### src/rtl/delay_unit_pkg.sv
// delay_unit_pkg: shared defaults and requester index type for the delay unit scheduler
package delay_unit_pkg;
  localparam int DATA_WIDTH_DEF = 5;
  localparam int MAX_OUTSTANDING_DEF = 4;
  typedef enum logic {REQ0 = 1'b0, REQ1 = 1'b1} req_idx_t;
endpackage

### src/rtl/delay_unit_tag_fifo.sv
// delay_unit_tag_fifo: in-order FIFO of requester indices for transfers inside the delay unit
// ports: clk, rst (async, active-high), i_push/i_data write, i_pop read,
//        o_head oldest tag, o_full, o_empty, o_count occupancy
module delay_unit_tag_fifo
  import delay_unit_pkg::*;
#(
  parameter int DEPTH = MAX_OUTSTANDING_DEF
) (
  input  logic                         clk,
  input  logic                         rst,
  input  logic                         i_push,
  input  logic                         i_data,
  input  logic                         i_pop,
  output logic                         o_head,
  output logic                         o_full,
  output logic                         o_empty,
  output logic [$clog2(DEPTH+1)-1:0]   o_count
);
  localparam int AW = DEPTH > 1 ? $clog2(DEPTH) : 1;
  localparam int CW = $clog2(DEPTH + 1);
  req_idx_t      r_mem [DEPTH];
  logic [AW-1:0] r_wr, r_rd;
  logic [CW-1:0] r_cnt;
  always_ff @(posedge clk or posedge rst)
    if (rst) begin
      r_wr  <= '0;
      r_rd  <= '0;
      r_cnt <= '0;
    end else begin
      if (i_push) r_wr <= (r_wr == AW'(DEPTH - 1)) ? '0 : r_wr + 1'b1;
      if (i_pop) r_rd <= (r_rd == AW'(DEPTH - 1)) ? '0 : r_rd + 1'b1;
      r_cnt <= r_cnt + CW'(i_push) - CW'(i_pop);
    end
  always_ff @(posedge clk)
    if (i_push) r_mem[r_wr] <= req_idx_t'(i_data);
  assign o_head  = r_mem[r_rd];
  assign o_full  = r_cnt == CW'(DEPTH);
  assign o_empty = r_cnt == '0;
  assign o_count = r_cnt;
endmodule

### src/rtl/delay_unit_scheduler.sv
// delay_unit_scheduler: round-robin sharing of one delay unit between two requesters with tagged responses
// ports: CLK, ASYNCRESET (async, active-high); REQ_0/REQ_1 request channels in;
//        DU_IN issue channel out; DU_OUT return channel in; RSP tagged response out;
//        OUTSTANDING in-flight count; ERR sticky orphan-return flag
module delay_unit_scheduler
  import delay_unit_pkg::*;
#(
  parameter int DATA_WIDTH      = DATA_WIDTH_DEF,
  parameter int MAX_OUTSTANDING = MAX_OUTSTANDING_DEF
) (
  input  logic                                 CLK,
  input  logic                                 ASYNCRESET,
  input  logic [DATA_WIDTH-1:0]                REQ_0_data,
  input  logic                                 REQ_0_valid,
  output logic                                 REQ_0_ready,
  input  logic [DATA_WIDTH-1:0]                REQ_1_data,
  input  logic                                 REQ_1_valid,
  output logic                                 REQ_1_ready,
  output logic [DATA_WIDTH-1:0]                DU_IN_data,
  output logic                                 DU_IN_valid,
  input  logic                                 DU_IN_ready,
  input  logic [DATA_WIDTH-1:0]                DU_OUT_data,
  input  logic                                 DU_OUT_valid,
  output logic                                 DU_OUT_ready,
  output logic [DATA_WIDTH-1:0]                RSP_data,
  output logic                                 RSP_tag,
  output logic                                 RSP_valid,
  input  logic                                 RSP_ready,
  output logic [$clog2(MAX_OUTSTANDING+1)-1:0] OUTSTANDING,
  output logic                                 ERR
);
  localparam int CW = $clog2(MAX_OUTSTANDING + 1);
  req_idx_t      r_last, r_lock_idx, w_grant;
  logic          r_lock, r_err, w_full, w_empty, w_in_fire, w_out_fire, w_head;
  logic [CW-1:0] w_count;
  // a stalled issue keeps its grant so DU_IN_data stays stable while valid is held
  always_comb
    w_grant = r_lock ? r_lock_idx :
              (REQ_0_valid && REQ_1_valid) ? (r_last == REQ0 ? REQ1 : REQ0) :
              (REQ_1_valid ? REQ1 : REQ0);
  // issue is gated on the registered count, so a same-cycle return cannot free a slot early
  assign DU_IN_valid  = !ASYNCRESET && (REQ_0_valid || REQ_1_valid) && !w_full;
  assign DU_IN_data   = w_grant == REQ1 ? REQ_1_data : REQ_0_data;
  assign REQ_0_ready  = !ASYNCRESET && w_grant == REQ0 && DU_IN_ready && !w_full;
  assign REQ_1_ready  = !ASYNCRESET && w_grant == REQ1 && DU_IN_ready && !w_full;
  assign w_in_fire    = DU_IN_valid && DU_IN_ready;
  // returns with nothing in flight are orphans: never forwarded, never acknowledged
  assign RSP_data     = DU_OUT_data;
  assign RSP_tag      = w_head;
  assign RSP_valid    = !ASYNCRESET && DU_OUT_valid && !w_empty;
  assign DU_OUT_ready = !ASYNCRESET && RSP_ready && !w_empty;
  assign w_out_fire   = DU_OUT_valid && DU_OUT_ready;
  assign OUTSTANDING  = w_count;
  assign ERR          = r_err;
  always_ff @(posedge CLK or posedge ASYNCRESET)
    if (ASYNCRESET) begin
      r_last     <= REQ1;
      r_lock     <= 1'b0;
      r_lock_idx <= REQ0;
      r_err      <= 1'b0;
    end else begin
      r_lock     <= DU_IN_valid && !DU_IN_ready;
      r_lock_idx <= w_grant;
      if (w_in_fire) r_last <= w_grant;
      r_err      <= r_err || (DU_OUT_valid && w_empty);
    end
  delay_unit_tag_fifo #(.DEPTH(MAX_OUTSTANDING)) u_tag_fifo (
    .clk     (CLK),
    .rst     (ASYNCRESET),
    .i_push  (w_in_fire),
    .i_data  (w_grant),
    .i_pop   (w_out_fire),
    .o_head  (w_head),
    .o_full  (w_full),
    .o_empty (w_empty),
    .o_count (w_count)
  );
endmodule
### config.mk
export PLATFORM = ihp-sg13g2
export DESIGN_NAME = delay_unit_scheduler
export DESIGN_NICKNAME = d
export VERILOG_FILES = /design/src/rtl/delay_unit_pkg.sv /design/src/rtl/delay_unit_tag_fifo.sv /design/src/rtl/delay_unit_scheduler.sv
export SDC_FILE = /design/constraint.sdc
export NUM_CORES = 1
export LEC_CHECK = 0
export ABC_AREA = 1
export BUFFER_PORTS_ARGS = -buffer_cell sg13g2_buf_4
export CAP_MARGIN = 20
export CORE_AREA = 18 18 81 84
export DETAILED_ROUTE_END_ITERATION = 12
export DIE_AREA = 0 0 99 102
export PLACE_DENSITY = 0.77
export SYNTH_ARGS = -nofsm -noshare
export SYNTH_HDL_FRONTEND = slang
export SYNTH_SLANG_ARGS = --single-unit
### constraint.sdc
create_clock -name CLK -period 1.5 [get_ports CLK]
set_clock_uncertainty 0.2 [all_clocks]
set_input_delay 0.075 -clock CLK [delete_from_list [all_inputs] [get_ports CLK]]
set_output_delay 0.075 -clock CLK [all_outputs]
set_load 0.005 [all_outputs]
==> results summary, run 1 <==
Following the worst setup path forward leads to its endpoint at u_tag_fifo.o_count[2]. The synthesized design spends more area on one cell type than any other, namely dfrbpq_1. The filler cell count in the final layout came out at about 220. The maximum count of clock buffers along a single path came out at 2. The initial core utilization came out at 38.4%. The CTS clock-pin slew for the worst setup and hold paths is 0.06 ns. Data on the critical path is required at its endpoint by approximately 1.4 ns. The Metal2 routed wirelength after detailed routing is ~1.8 mm. The repair_antennas step left the layout with diodes totalling 0. The routed length per instance came out at about 22 um. The flow ran to the end, and the final reports show no timing, DRC or antenna violations. The worst setup path is of the primary input to flip-flop kind. 42 I/O pins were placed. The post-route netlist has 32.2% of its cells at a drive strength greater than 1.

The max-slew violation total from the final report is 0. The final-layout setup total negative slack is 0 ns. The start of the worst register-to-register path is u_tag_fifo.o_count[2]. The clock insertion delay at the later pin of the skew report is 0.19 ns.

In the routed design, unresolved DRC markers number 0. The detailed router finished its first iteration with 38 violations. The initial antenna violation count is 0. The maximum achievable frequency is around 0.70 GHz. Relative to the synthesized area, the layout overhead comes to 43.9%.

The post-detailed-route via-to-cell ratio came out at 5.09. The register-to-register setup slack came out at about 0.12 ns. Sequential cells were found to cover a little under half of the synthesized design area. The instance count of the mapped netlist is a little over 100. The overall track demand over capacity in global routing came out at between 4 and 5%. Yosys attributes the largest share of cell area to dfrbpq_1, nand2_1, mux2_1. The clock period could shrink to 1.43 ns. The total overflow reported by the global router came out at 0. The site row count came out at 17. Summed over all nets, wire length on Metal3 after detailed routing comes to about 1.5 mm. The worst path arrival time came out at 1.31 ns. The number of search-and-repair iterations in the first detailed-routing pass is 4. The max-cap check violation count is 0.

The remaining antenna violation count after routing came out at 0. The cell at the root of the clock tree is buf_2. The maximum number of pins on one net before global-route repair is 9. The number of hold violations in the final report is 0. The total CTS buffers came out at 5. Setup violations remaining at the end of the flow were counted as 0. Counting distinct cell types in the post-synthesis netlist gives 21. The share of the synthesized area in the top cell type is between 40% and 50%. The count of clock tree sinks is 15. The number of nets in the layout is between 150 and 200. After routing the design area is around 2200 um2. The relative slew slack is 91.2%.

In this run the number of H-tree levels came out at 2. The die covers about 10,000 um2. The tightest min-delay check is of the primary input to flip-flop type.

The power density relative to cell area is approximately 700 nW/um2. The via count of the first global-routing pass is 800. Counting flops and latches in the post-synthesis netlist gives 15.

The via total after detailed routing came out at 774. The maximum fanout along the worst path is 4. The first global-routing pass estimated 5.31 mm of wire. The floorplan die width came out at about 100 um. The reg-to-reg critical path endpoint is u_tag_fifo.o_count[2].

The total wirelength of the detailed-routed design is 3.38 mm. The die span in y came out at roughly 100 um. Timing analysis after detailed placement gives a worst setup slack of approximately 0.11 ns. STA classifies the critical path endpoint as a flip-flop. The last weighted congestion value of the routability-driven placer is around 0.52. The count of buffers added on input and output ports is 31. At the pin with the least slew margin, the transition time is 0.221 ns. After detailed placement, the total cell area comes to 1990 um2. The average size of a mapped cell came out at between 10 and 15 um2. The total power consumption of the routed design is roughly 1.5 mW. The final critical-path share of the clock period is between 90% and 100%. After floorplanning, the core was sized to cover approximately 4000 um2. The critical path starts at ASYNCRESET. The synthesis warning total is 1.

The analysis attributes to cell leakage a power of roughly 130 nW. The worst setup path is launched from a primary input. The number of tap cells added at floorplan came out at 0. The worst setup margin came out at between 0.07 and 0.08 ns. The detailed-placement wirelength estimate is between 2 and 3 mm.

The mapped netlist covers about 1500 um2. The worst-case reg-to-reg path depth came out at 10. The TritonCTS clock tree is done. The max-fanout violation count came out at 0. The maximum VDD drop came out at between 0.015 and 0.02 V.

The routed length on Metal4 is 44 um.
-- cell type report --
type	count	area, um2	area share, %
clock inverters	1	5.44	0.245
repair buffers	46	640	28.9
multi-input cells	64	659	29.7
clock buffers	5	45.4	2.05
flip-flops and latches	15	737	33.2
inverters	17	102	4.58
tie cells	4	29.0	1.31
-- where the power goes --
part,internal [mW],switching [mW]
Combinational,0.287,0.234
Clock,0.0679,0.0923
Sequential,0.776,0.0855
-- per-stage QoR --
step	cells	hold slack (ns)	util (%)
floorplan	106	-0.0691	-
detailed placement	134	-0.0500	49.6
global placement	134	-0.0500	49.6
global route	152	0.0433	55.3
finish	152	0.0299	55.3
CTS	149	0.00329	54.6
-- worst min-delay path by stage --
stage	from	endpoint	slack, ns	cells after the start
2_1_floorplan	DU_IN_ready	r_lock	-0.07	1
3_3_place_gp	DU_OUT_data[1]	RSP_data[1]	-0.05	0
3_5_place_dp	DU_OUT_data[1]	RSP_data[1]	-0.05	0
5_1_grt	REQ_0_valid	r_lock_idx	0.04	4
6_report	REQ_0_valid	r_lock_idx	0.03	4
4_1_cts	RSP_ready	u_tag_fifo.r_rd[0]	0.003	4
-- state kept, by name, indices dropped and copies added, names as in the netlist --
signal,flops
ERR,1
r_last,1
r_lock,1
r_lock_idx,1
u_tag_fifo.o_count,3
u_tag_fifo.r_mem,4
u_tag_fifo.r_rd,2
u_tag_fifo.r_wr,2
-- kinds of logic (layout without fill, tap and decap cells) --
kind of cell              count (synthesis)  count (layout)  synth area share (%)
DFF                                      15              15                  47.7
buffers and inverters                    23              69                  9.42
xor gates and xnor gates                  7               7                  6.60
other                                     1               4                 0.471
AOI/OAI and AO/OA                        11              11                  6.83
and+or+nand+nor                          41              41                  23.1
muxes                                     5               5                  5.89
-- routing by layer --
metal	vias to the layer above	track usage, %	part of all wire [%]
Metal2	336	13.2	54
Metal1	426	-	-
Metal5	-	0	0
Metal4	0	0	1.3
Metal3	12	7.13	44
-- synthesized netlist by cell type --
| cell | count |
|---|---|
| tiehi | 1 |
| inv_2 | 5 |
| a21o_1 | 1 |
| dfrbpq_1 | 15 |
| and2_1 | 1 |
| nor2_1 | 5 |
| xnor2_1 | 5 |
| a21oi_1 | 3 |
| nand4_1 | 1 |
| nand2_1 | 13 |
| nand3_1 | 8 |
| nor2b_1 | 4 |
| nand2_2 | 6 |
| o21ai_1 | 6 |
| inv_1 | 12 |
| a22oi_1 | 1 |
| xor2_1 | 2 |
| and3_1 | 1 |
| nor3_1 | 2 |
| buf_1 | 6 |
| mux2_1 | 5 |
-- critical path: stages --
cell	delay, ns
dlygate4sd3_1	0.36
buf_4	0.08
nor2b_1	0.08
nand3_1	0.16
inv_1	0.07
nand2_2	0.09
xnor2_1	0.16
nand2_2	0.10
nand2_2	0.04
nand2_2	0.04
nand2_2	0.03
-- layout by cell type (no fill, tap or decap), types with 2 or more instances in the layout --
cell type	Yosys	routed
inv_2	5	5
buf_2	0	5
nand2_2	6	6
buf_4	0	31
nand2_1	13	13
o21ai_1	6	6
xor2_1	2	2
nand3_1	8	8
nor2_1	5	5
nor2b_1	4	4
nor3_1	2	2
xnor2_1	5	5
dlygate4sd3_1	0	9
buf_1	6	6
dfrbpq_1	15	14
tiehi	1	4
inv_1	12	13
mux2_1	5	5
a21oi_1	3	2
-- repair_timing --
item	CTS	global route
endpoints found under the hold margin	12	0
setup endpoints to repair	0	1
hold buffers	9	0
resized for setup	0	2
setup buffers	0	3
Note: power is estimated with default switching activity, not from simulation.
==> run 2, diff against run 1 <==
--- a/config.mk
+++ b/config.mk
@@ -6,12 +6,12 @@
 export NUM_CORES = 1
 export LEC_CHECK = 0
 export ABC_AREA = 1
-export BUFFER_PORTS_ARGS = -buffer_cell sg13g2_buf_4
 export CAP_MARGIN = 20
 export CORE_AREA = 18 18 81 84
 export DETAILED_ROUTE_END_ITERATION = 12
 export DIE_AREA = 0 0 99 102
-export PLACE_DENSITY = 0.77
+export DONT_BUFFER_PORTS = 1
+export PLACE_DENSITY = 0.64
 export SYNTH_ARGS = -nofsm -noshare
 export SYNTH_HDL_FRONTEND = slang
 export SYNTH_SLANG_ARGS = --single-unit
==> results summary, run 2 (synthesized netlist as in run 1, its figures left out) <==
The run finished with clean final reports. The library cell used most frequently in the layout, excluding fill and tap cells, is dfrbpq_1. The worst path arrival time is 1.27 ns (-0.04 ns). The area growth from synthesis to final layout is 18.7%. The number of nets in the layout is 149 (-15%).

The number of buffers inserted by port buffering was 0 (-100%). The via count of the first global-routing pass is 656 (-18%). The max-fanout violation count is 0 (unchanged).

The maximum number of pins on one net before global-route repair came to 9 (unchanged). The clock insertion delay at the later pin of the skew report is 0.18 ns (about the same). The library cells used most frequently in the layout, excluding fill and tap cells, are dfrbpq_1, nand2_1, inv_1, dlygate4sd3_1. The number of buffer and inverter stages on the critical path came out at 2 (-1). The post-detailed-placement cell area is 1540 um2 (-23%). The number of placed I/O pins came out at 42 (unchanged). The leakage power total is 145 nW (+11%). The maximum count of clock buffers along a single path is 2 (unchanged). The final critical-path share of the clock period is 93.7% (-1.6 points). The register-to-register setup slack came to 0.14 ns (+0.02 ns). The path class of the tightest hold or removal check is primary input to flip-flop. The max-cap check violation count came to 0 (unchanged). The relative slew slack is 91.2% (about the same).

The number of search-and-repair iterations in the first detailed-routing pass is 4 (unchanged). The site row count is 17 (unchanged). By instance count, the cell type seen most on the critical path is dlygate4sd3_1. The critical path is of the primary input to flip-flop type.

The max-slew violation total from the final report is 0 (unchanged). The post-detailed-route via-to-cell ratio came to 5.23 (+2.7%). The count of placed standard cells including taps was 103 (-23%). The filler cell count in the final layout is 248 (+12%). The number of flip-flops under the largest register name came out at 4 (unchanged). The via total after detailed routing is 659 (-15%). The first-pass GRT wire length came out at 4.33 mm (-18%). The detailed-route DRC error count came out at 0 (unchanged). Among cell families on the critical path, the largest total delay comes from buffers and inverters. The worst setup path is launched from a primary input. The total CTS buffers came to 5 (unchanged).

The remaining antenna violation count after routing is 0 (unchanged). TritonCTS built the clock tree. The maximum VDD drop is 0.00387 V (-75%). The overall track demand over capacity in global routing came out at 4.11% (-0.81 points). The total inserted antenna cells came out at 0 (unchanged).

The total setup violations reported at the end of the flow is 0 (unchanged). The pin slew with the least headroom to its limit came out at 0.221 ns (+0.000374 ns). The level count of the clock H-tree is 2 (unchanged). The maximum fanout along the worst path is 4 (unchanged). The area of the die was 10,100 um2 (unchanged). The last weighted congestion value of the routability-driven placer came out at 0.533 (+1.9%). The CTS clock-pin slew for the worst setup and hold paths is 0.05 ns (about the same). The number of tap cells added at floorplan is 0 (unchanged). The summed area of non-filler cells in the final layout is 1830 um2 (-18%).

The violation count after the first detailed-routing iteration came out at 34 (-11%). The register with the most flip-flops is u_tag_fifo.r_mem. The total overflow reported by the global router is 0 (unchanged).

The signal on the critical path passes through dlygate4sd3_1 > nor2b_1 > nand3_1 > dlygate4sd3_1 > xnor2_1. The initial antenna violation count came to 0 (unchanged). The die span in y is 102 um (unchanged). The maximum achievable frequency is 0.712 GHz (+1.7%).

The power density relative to cell area is 756 nW/um2 (+8.7%). The routed length per instance is 22.5 um (+1.3%). The highest cell delay on the worst timing path is 0.44 ns (+0.08 ns). The initial core utilization is 38.4% (unchanged). The final standard cell count with taps included and fillers excluded is 126 (-17%). The final-layout setup total negative slack was 0 ns (unchanged). The share of post-route cells with drive strength above 1 was 13.5% (-19 points).

The core box area is 4010 um2 (unchanged). The count of clock tree sinks is 15 (unchanged). Setup repair after global routing left no endpoint under its margin.

The shortest clock period the worst path allows after layout was 1.41 ns (-0.0242 ns). The critical path required time came to 1.37 ns (about the same). The number of hold violations in the final report came to 0 (unchanged). The total wirelength of the detailed-routed design is 2.84 mm (-16%). The floorplan die width came out at 99 um (unchanged). STA classifies the critical path endpoint as a flip-flop. Clock tree synthesis selected as its root buffer the cell buf_2. The detailed-placement wirelength estimate was 2.21 mm (-13%). The slowest stage of the critical path belongs to the cell dlygate4sd3_1.
[run 2: cell types whose count changed in the layout (fill, tap and decap cells not counted)]
cell / delta
dlygate4sd3_1: +3
dfrbpq_2: -1
buf_1: +2
buf_4: -31
dfrbpq_1: +1
[run 2: area by class of cell]
type / count / area, um2 / area share [%]
clock buffer: 5 / 45.4 / 2.48
tie: 4 / 29.0 / 1.59
timing repair buffer: 20 / 254 / 13.9
multi-input combinational: 64 / 659 / 36.0
clock inverter: 1 / 5.44 / 0.298
sequential: 15 / 735 / 40.2
inverter: 17 / 102 / 5.56
[run 2: through the flow]
stage / setup slack (ns) / util (%) / power, mW / hold WS [ns]
5_1_grt: 0.00575 / 45.6 / 1.48 / 0.0126
4_1_cts: 0.0994 / 44.6 / 1.39 / 0.00375
3_5_place_dp: 0.120 / 38.4 / 1.22 / -0.0652
2_1_floorplan: 0.200 / - / 1.14 / -0.0691
3_3_place_gp: 0.184 / 38.4 / 1.21 / -0.0658
6_report: 0.0945 / 45.6 / 1.38 / 0.00703
[run 2: repair_timing]
item,CTS,global route
setup buffers,0,5
gates resized for setup,0,1
hold endpoints to repair,17,0
endpoints found under the setup margin,0,2
hold buffers,12,0
[run 2: worst paths after layout]
| kind | startpoint | endpoint | cells after the start |
|---|---|---|---|
| worst max-delay path | ASYNCRESET | u_tag_fifo.r_rd[0] | 5 |
| worst min register to register | u_tag_fifo.r_wr[0] | u_tag_fifo.r_wr[0] | 1 |
| min in group asynchronous | ASYNCRESET | u_tag_fifo.o_count[2] | 2 |
| max in group asynchronous | ASYNCRESET | r_lock | 3 |
| worst min-delay path | REQ_1_valid | r_lock_idx | 4 |
| worst max register to register | u_tag_fifo.o_count[1] | u_tag_fifo.r_rd[0] | 5 |
[run 2: routing by layer]
layer | GRT usage (%) | routed length, um | vias to the layer above
Metal2 | 10.2 | 1500 | 276
Metal3 | 6.58 | 1310 | 9
Metal4 | 0 | 29 | 0
Metal1 | - | - | 374
Metal5 | 0 | 0 | -
[run 2: report_power, final]
part / total [mW] / switching [mW] / internal [mW]
logic: 0.370 / 0.196 / 0.174
registers: 0.862 / 0.0880 / 0.774
clock network: 0.151 / 0.0836 / 0.0677
[run 2: worst reg2reg max path, delay by kind of cell, from the launching register on]
family | cells | stage delay (ns)
xor+xnor | 1 | 0.09
simple gates | 3 | 0.26
buf+inv | 1 | 0.44
flops | 1 | 0.27
==> run 3, diff against run 2 <==
--- a/config.mk
+++ b/config.mk
@@ -12,6 +12,7 @@
 export DIE_AREA = 0 0 99 102
 export DONT_BUFFER_PORTS = 1
 export PLACE_DENSITY = 0.64
+export SETUP_SLACK_MARGIN = 0.5
 export SYNTH_ARGS = -nofsm -noshare
 export SYNTH_HDL_FRONTEND = slang
 export SYNTH_SLANG_ARGS = --single-unit
==> results summary, run 3 (synthesized netlist as in run 1, its figures left out) <==
The number of hold-repair buffers added at the cts stage came out at 9 (-3). The total wirelength of the detailed-routed design was 3.48 mm (+23%). The violation count after the first detailed-routing iteration is 81 (+140%). The maximum VDD drop came out at 0.00913 V (+140%). The worst setup margin came out at 0.197 ns (+0.102 ns).

The via total after detailed routing is 751 (+14%). The register with the most flip-flops is u_tag_fifo.r_mem. The maximum number of pins on one net before global-route repair is 9 (unchanged). The summed area of non-filler cells in the final layout is 2070 um2 (+13%). The via count of the first global-routing pass came to 746 (+14%). The total overflow reported by the global router is 0 (unchanged).

The share of post-route cells with drive strength above 1 came out at 27.6% (+14 points). The depth of the worst hold-timing path came to 4 (unchanged). The first-pass GRT wire length came to 5.17 mm (+19%). In the layout the commonest cells are buf_1, dfrbpq_1, inv_1, nand2_1, buf_2.

The maximum count of clock buffers along a single path came out at 2 (unchanged). The max-slew violation total from the final report was 0 (unchanged). The register-to-register setup slack is 0.20 ns (+0.06 ns). The detailed-route DRC error count came out at 0 (unchanged). The CTS clock-pin slew for the worst setup and hold paths was 0.05 ns (about the same). The leakage power total is 133 nW (-8.2%). CTS placed an instance of buf_2 at the clock tree root.

The total setup violations reported at the end of the flow came out at 0 (unchanged). The floorplan die width came out at 99 um (unchanged). The area growth from synthesis to final layout is 34.2%. The count of clock tree sinks is 15 (unchanged). The total power consumption of the routed design came out at 1.53 mW (+11%). The internal portion of total power came out at 1.10 mW (+8.5%).

The core box area is 4010 um2 (unchanged). The critical path capture point type is a flip-flop. Setup repair after global routing could not meet its margin everywhere. The number of tap cells added at floorplan came out at 0 (unchanged). The last weighted congestion value of the routability-driven placer is 0.507 (-4.8%). The slowest stage of the critical path belongs to the cell dfrbpq_2. The highest cell delay on the worst timing path was 0.24 ns (-0.20 ns). The number of buffer and inverter stages on the critical path came out at 3 (+1). The pre-CTS worst setup slack is 0.113 ns (-0.00663 ns).

The max-cap check violation count is 0 (unchanged). The flow ran to the end, and the final reports show no timing, DRC or antenna violations. The worst path arrival time came out at 1.17 ns (-0.10 ns). The routed length per instance is 24.0 um (+6.5%). The number of buffers inserted by port buffering was 0 (unchanged). The maximum achievable frequency came to 0.767 GHz (+7.8%). The maximum fanout along the worst path was 6 (+2). The power share of the clock group is 11.4% (+0.5 points). The remaining antenna violation count after routing came out at 0 (unchanged).

The final core utilization came out at 51.5% (+5.9 points). The total inserted antenna cells is 0 (unchanged). The area of the die came out at 10,100 um2 (unchanged). The post-detailed-placement cell area came out at 1550 um2 (+0.71%). The relative slew slack is 92.6% (+1.4 points). The number of flip-flops under the largest register name is 4 (unchanged).

The number of nets in the layout is 166 (+11%). The family with the most delay on the worst path is simple AND/OR/NAND/NOR gates. The relative contribution of combinational cells to total power is 31.0% (+4.3 points). The pin slew with the least headroom to its limit is 0.186 ns (-0.0349 ns). The switching power came out at 0.430 mW (+17%). The logic depth of the worst setup path including buffers is 8 (+3). The clock insertion delay at the later pin of the skew report was 0.18 ns (about the same). The post-detailed-route via-to-cell ratio came to 5.18 (-0.97%). The final-layout setup total negative slack is 0 ns (unchanged). Walking the worst path, the cells encountered are inv_2 > nand3_1 > nand4_1 > buf_1 > nand2_2 > xnor2_1 > buf_1 > xor2_1. The die span in y is 102 um (unchanged). The initial core utilization was 38.4% (unchanged). The detailed-placement wirelength estimate is 2.22 mm (+0.74%). The total CTS buffers came out at 5 (unchanged). The power share of the sequential group is 57.6% (-4.7 points).

The site row count is 17 (unchanged). The fraction of power spent switching nets was 28.1% (+1.5 points). The level count of the clock H-tree came out at 2 (unchanged). TritonCTS built the clock tree. The worst-case reg-to-reg path depth was 8 (+3). The number of search-and-repair iterations in the first detailed-routing pass came out at 4 (unchanged). By startpoint and endpoint, the worst setup path is classified as flip-flop to flip-flop. The shortest clock period the worst path allows after layout is 1.30 ns (-0.102 ns).

The max-fanout violation count came out at 0 (unchanged). Leaving out fill and tap cells, the most frequent cell in the layout is buf_1. The final critical-path share of the clock period is 86.9% (-6.8 points). The number of hold violations in the final report is 0 (unchanged). The kind of start point of the critical path is a flip-flop. The critical path required time came out at 1.36 ns (about the same). The power density relative to cell area is 742 nW/um2 (-1.9%).

Counting stages on the worst path, the most repeated cell is buf_1. The initial antenna violation count came out at 0 (unchanged). The number of placed I/O pins came out at 42 (unchanged). The overall track demand over capacity in global routing is 4.91% (+0.80 points). The worst hold path belongs to the class primary input to flip-flop.
==> run 3: power by group through the flow <==
| stage | logic [mW] | clock network (mW) | registers [mW] |
|---|---|---|---|
| 2_1_floorplan | 0.292 | 0 | 0.851 |
| 3_3_place_gp | 0.336 | 0 | 0.880 |
| 3_5_place_dp | 0.344 | 0 | 0.884 |
| 4_1_cts | 0.439 | 0.178 | 0.884 |
| 5_1_grt | 0.532 | 0.194 | 0.904 |
| 6_report | 0.475 | 0.174 | 0.884 |
==> run 3: final timing paths <==
check,from,end
max,u_tag_fifo.o_count[1],u_tag_fifo.o_count[1]
min,REQ_0_valid,r_lock_idx
max reg2reg,u_tag_fifo.o_count[1],u_tag_fifo.o_count[1]
min reg2reg,u_tag_fifo.r_wr[0],u_tag_fifo.r_wr[0]
max in group asynchronous,ASYNCRESET,u_tag_fifo.r_rd[0]
min in group asynchronous,ASYNCRESET,u_tag_fifo.o_count[1]
==> run 3: worst reg2reg max path, stage delays in order (launching register included) <==
cell,delay (ns)
dfrbpq_2,0.24
inv_2,0.04
nand3_1,0.10
nand4_1,0.07
buf_1,0.09
nand2_2,0.10
xnor2_1,0.14
buf_1,0.11
xor2_1,0.09
==> run 3: cell type report <==
| class | instances | area (um2) |
|---|---|---|
| Multi-Input combinational cell | 64 | 695 |
| Tie cell | 4 | 29.0 |
| Timing Repair Buffer | 37 | 425 |
| Fill cell | 243 | 1940 |
| Clock inverter | 1 | 5.44 |
| Sequential cell | 15 | 740 |
| Inverter | 17 | 112 |
| Clock buffer | 7 | 59.9 |
==> run 3: layer usage <==
| metal | vias up | global-route usage [%] | wire length, um |
|---|---|---|---|
| Metal1 | 411 | - | - |
| Metal3 | 4 | 6.47 | 1270 |
| Metal2 | 336 | 14.0 | 2200 |
| Metal5 | - | 0 | 0 |
| Metal4 | 0 | 0 | 13 |
==> run 3: stage by stage <==
stage	hold WS (ns)	std cells
after global routing	-0.00943	145
after CTS	-0.0312	137
after floorplan	-0.0691	106
after global placement	-0.0674	104
final	0.00184	145
after detailed placement	-0.0662	104
==> run 3: what timing repair did <==
action,in CTS,in global routing
resized for setup,20,8
pin swaps,11,8
endpoints found under the hold margin,14,1
setup buffers,16,8
endpoints found under the setup margin,20,23
gates cloned,0,0
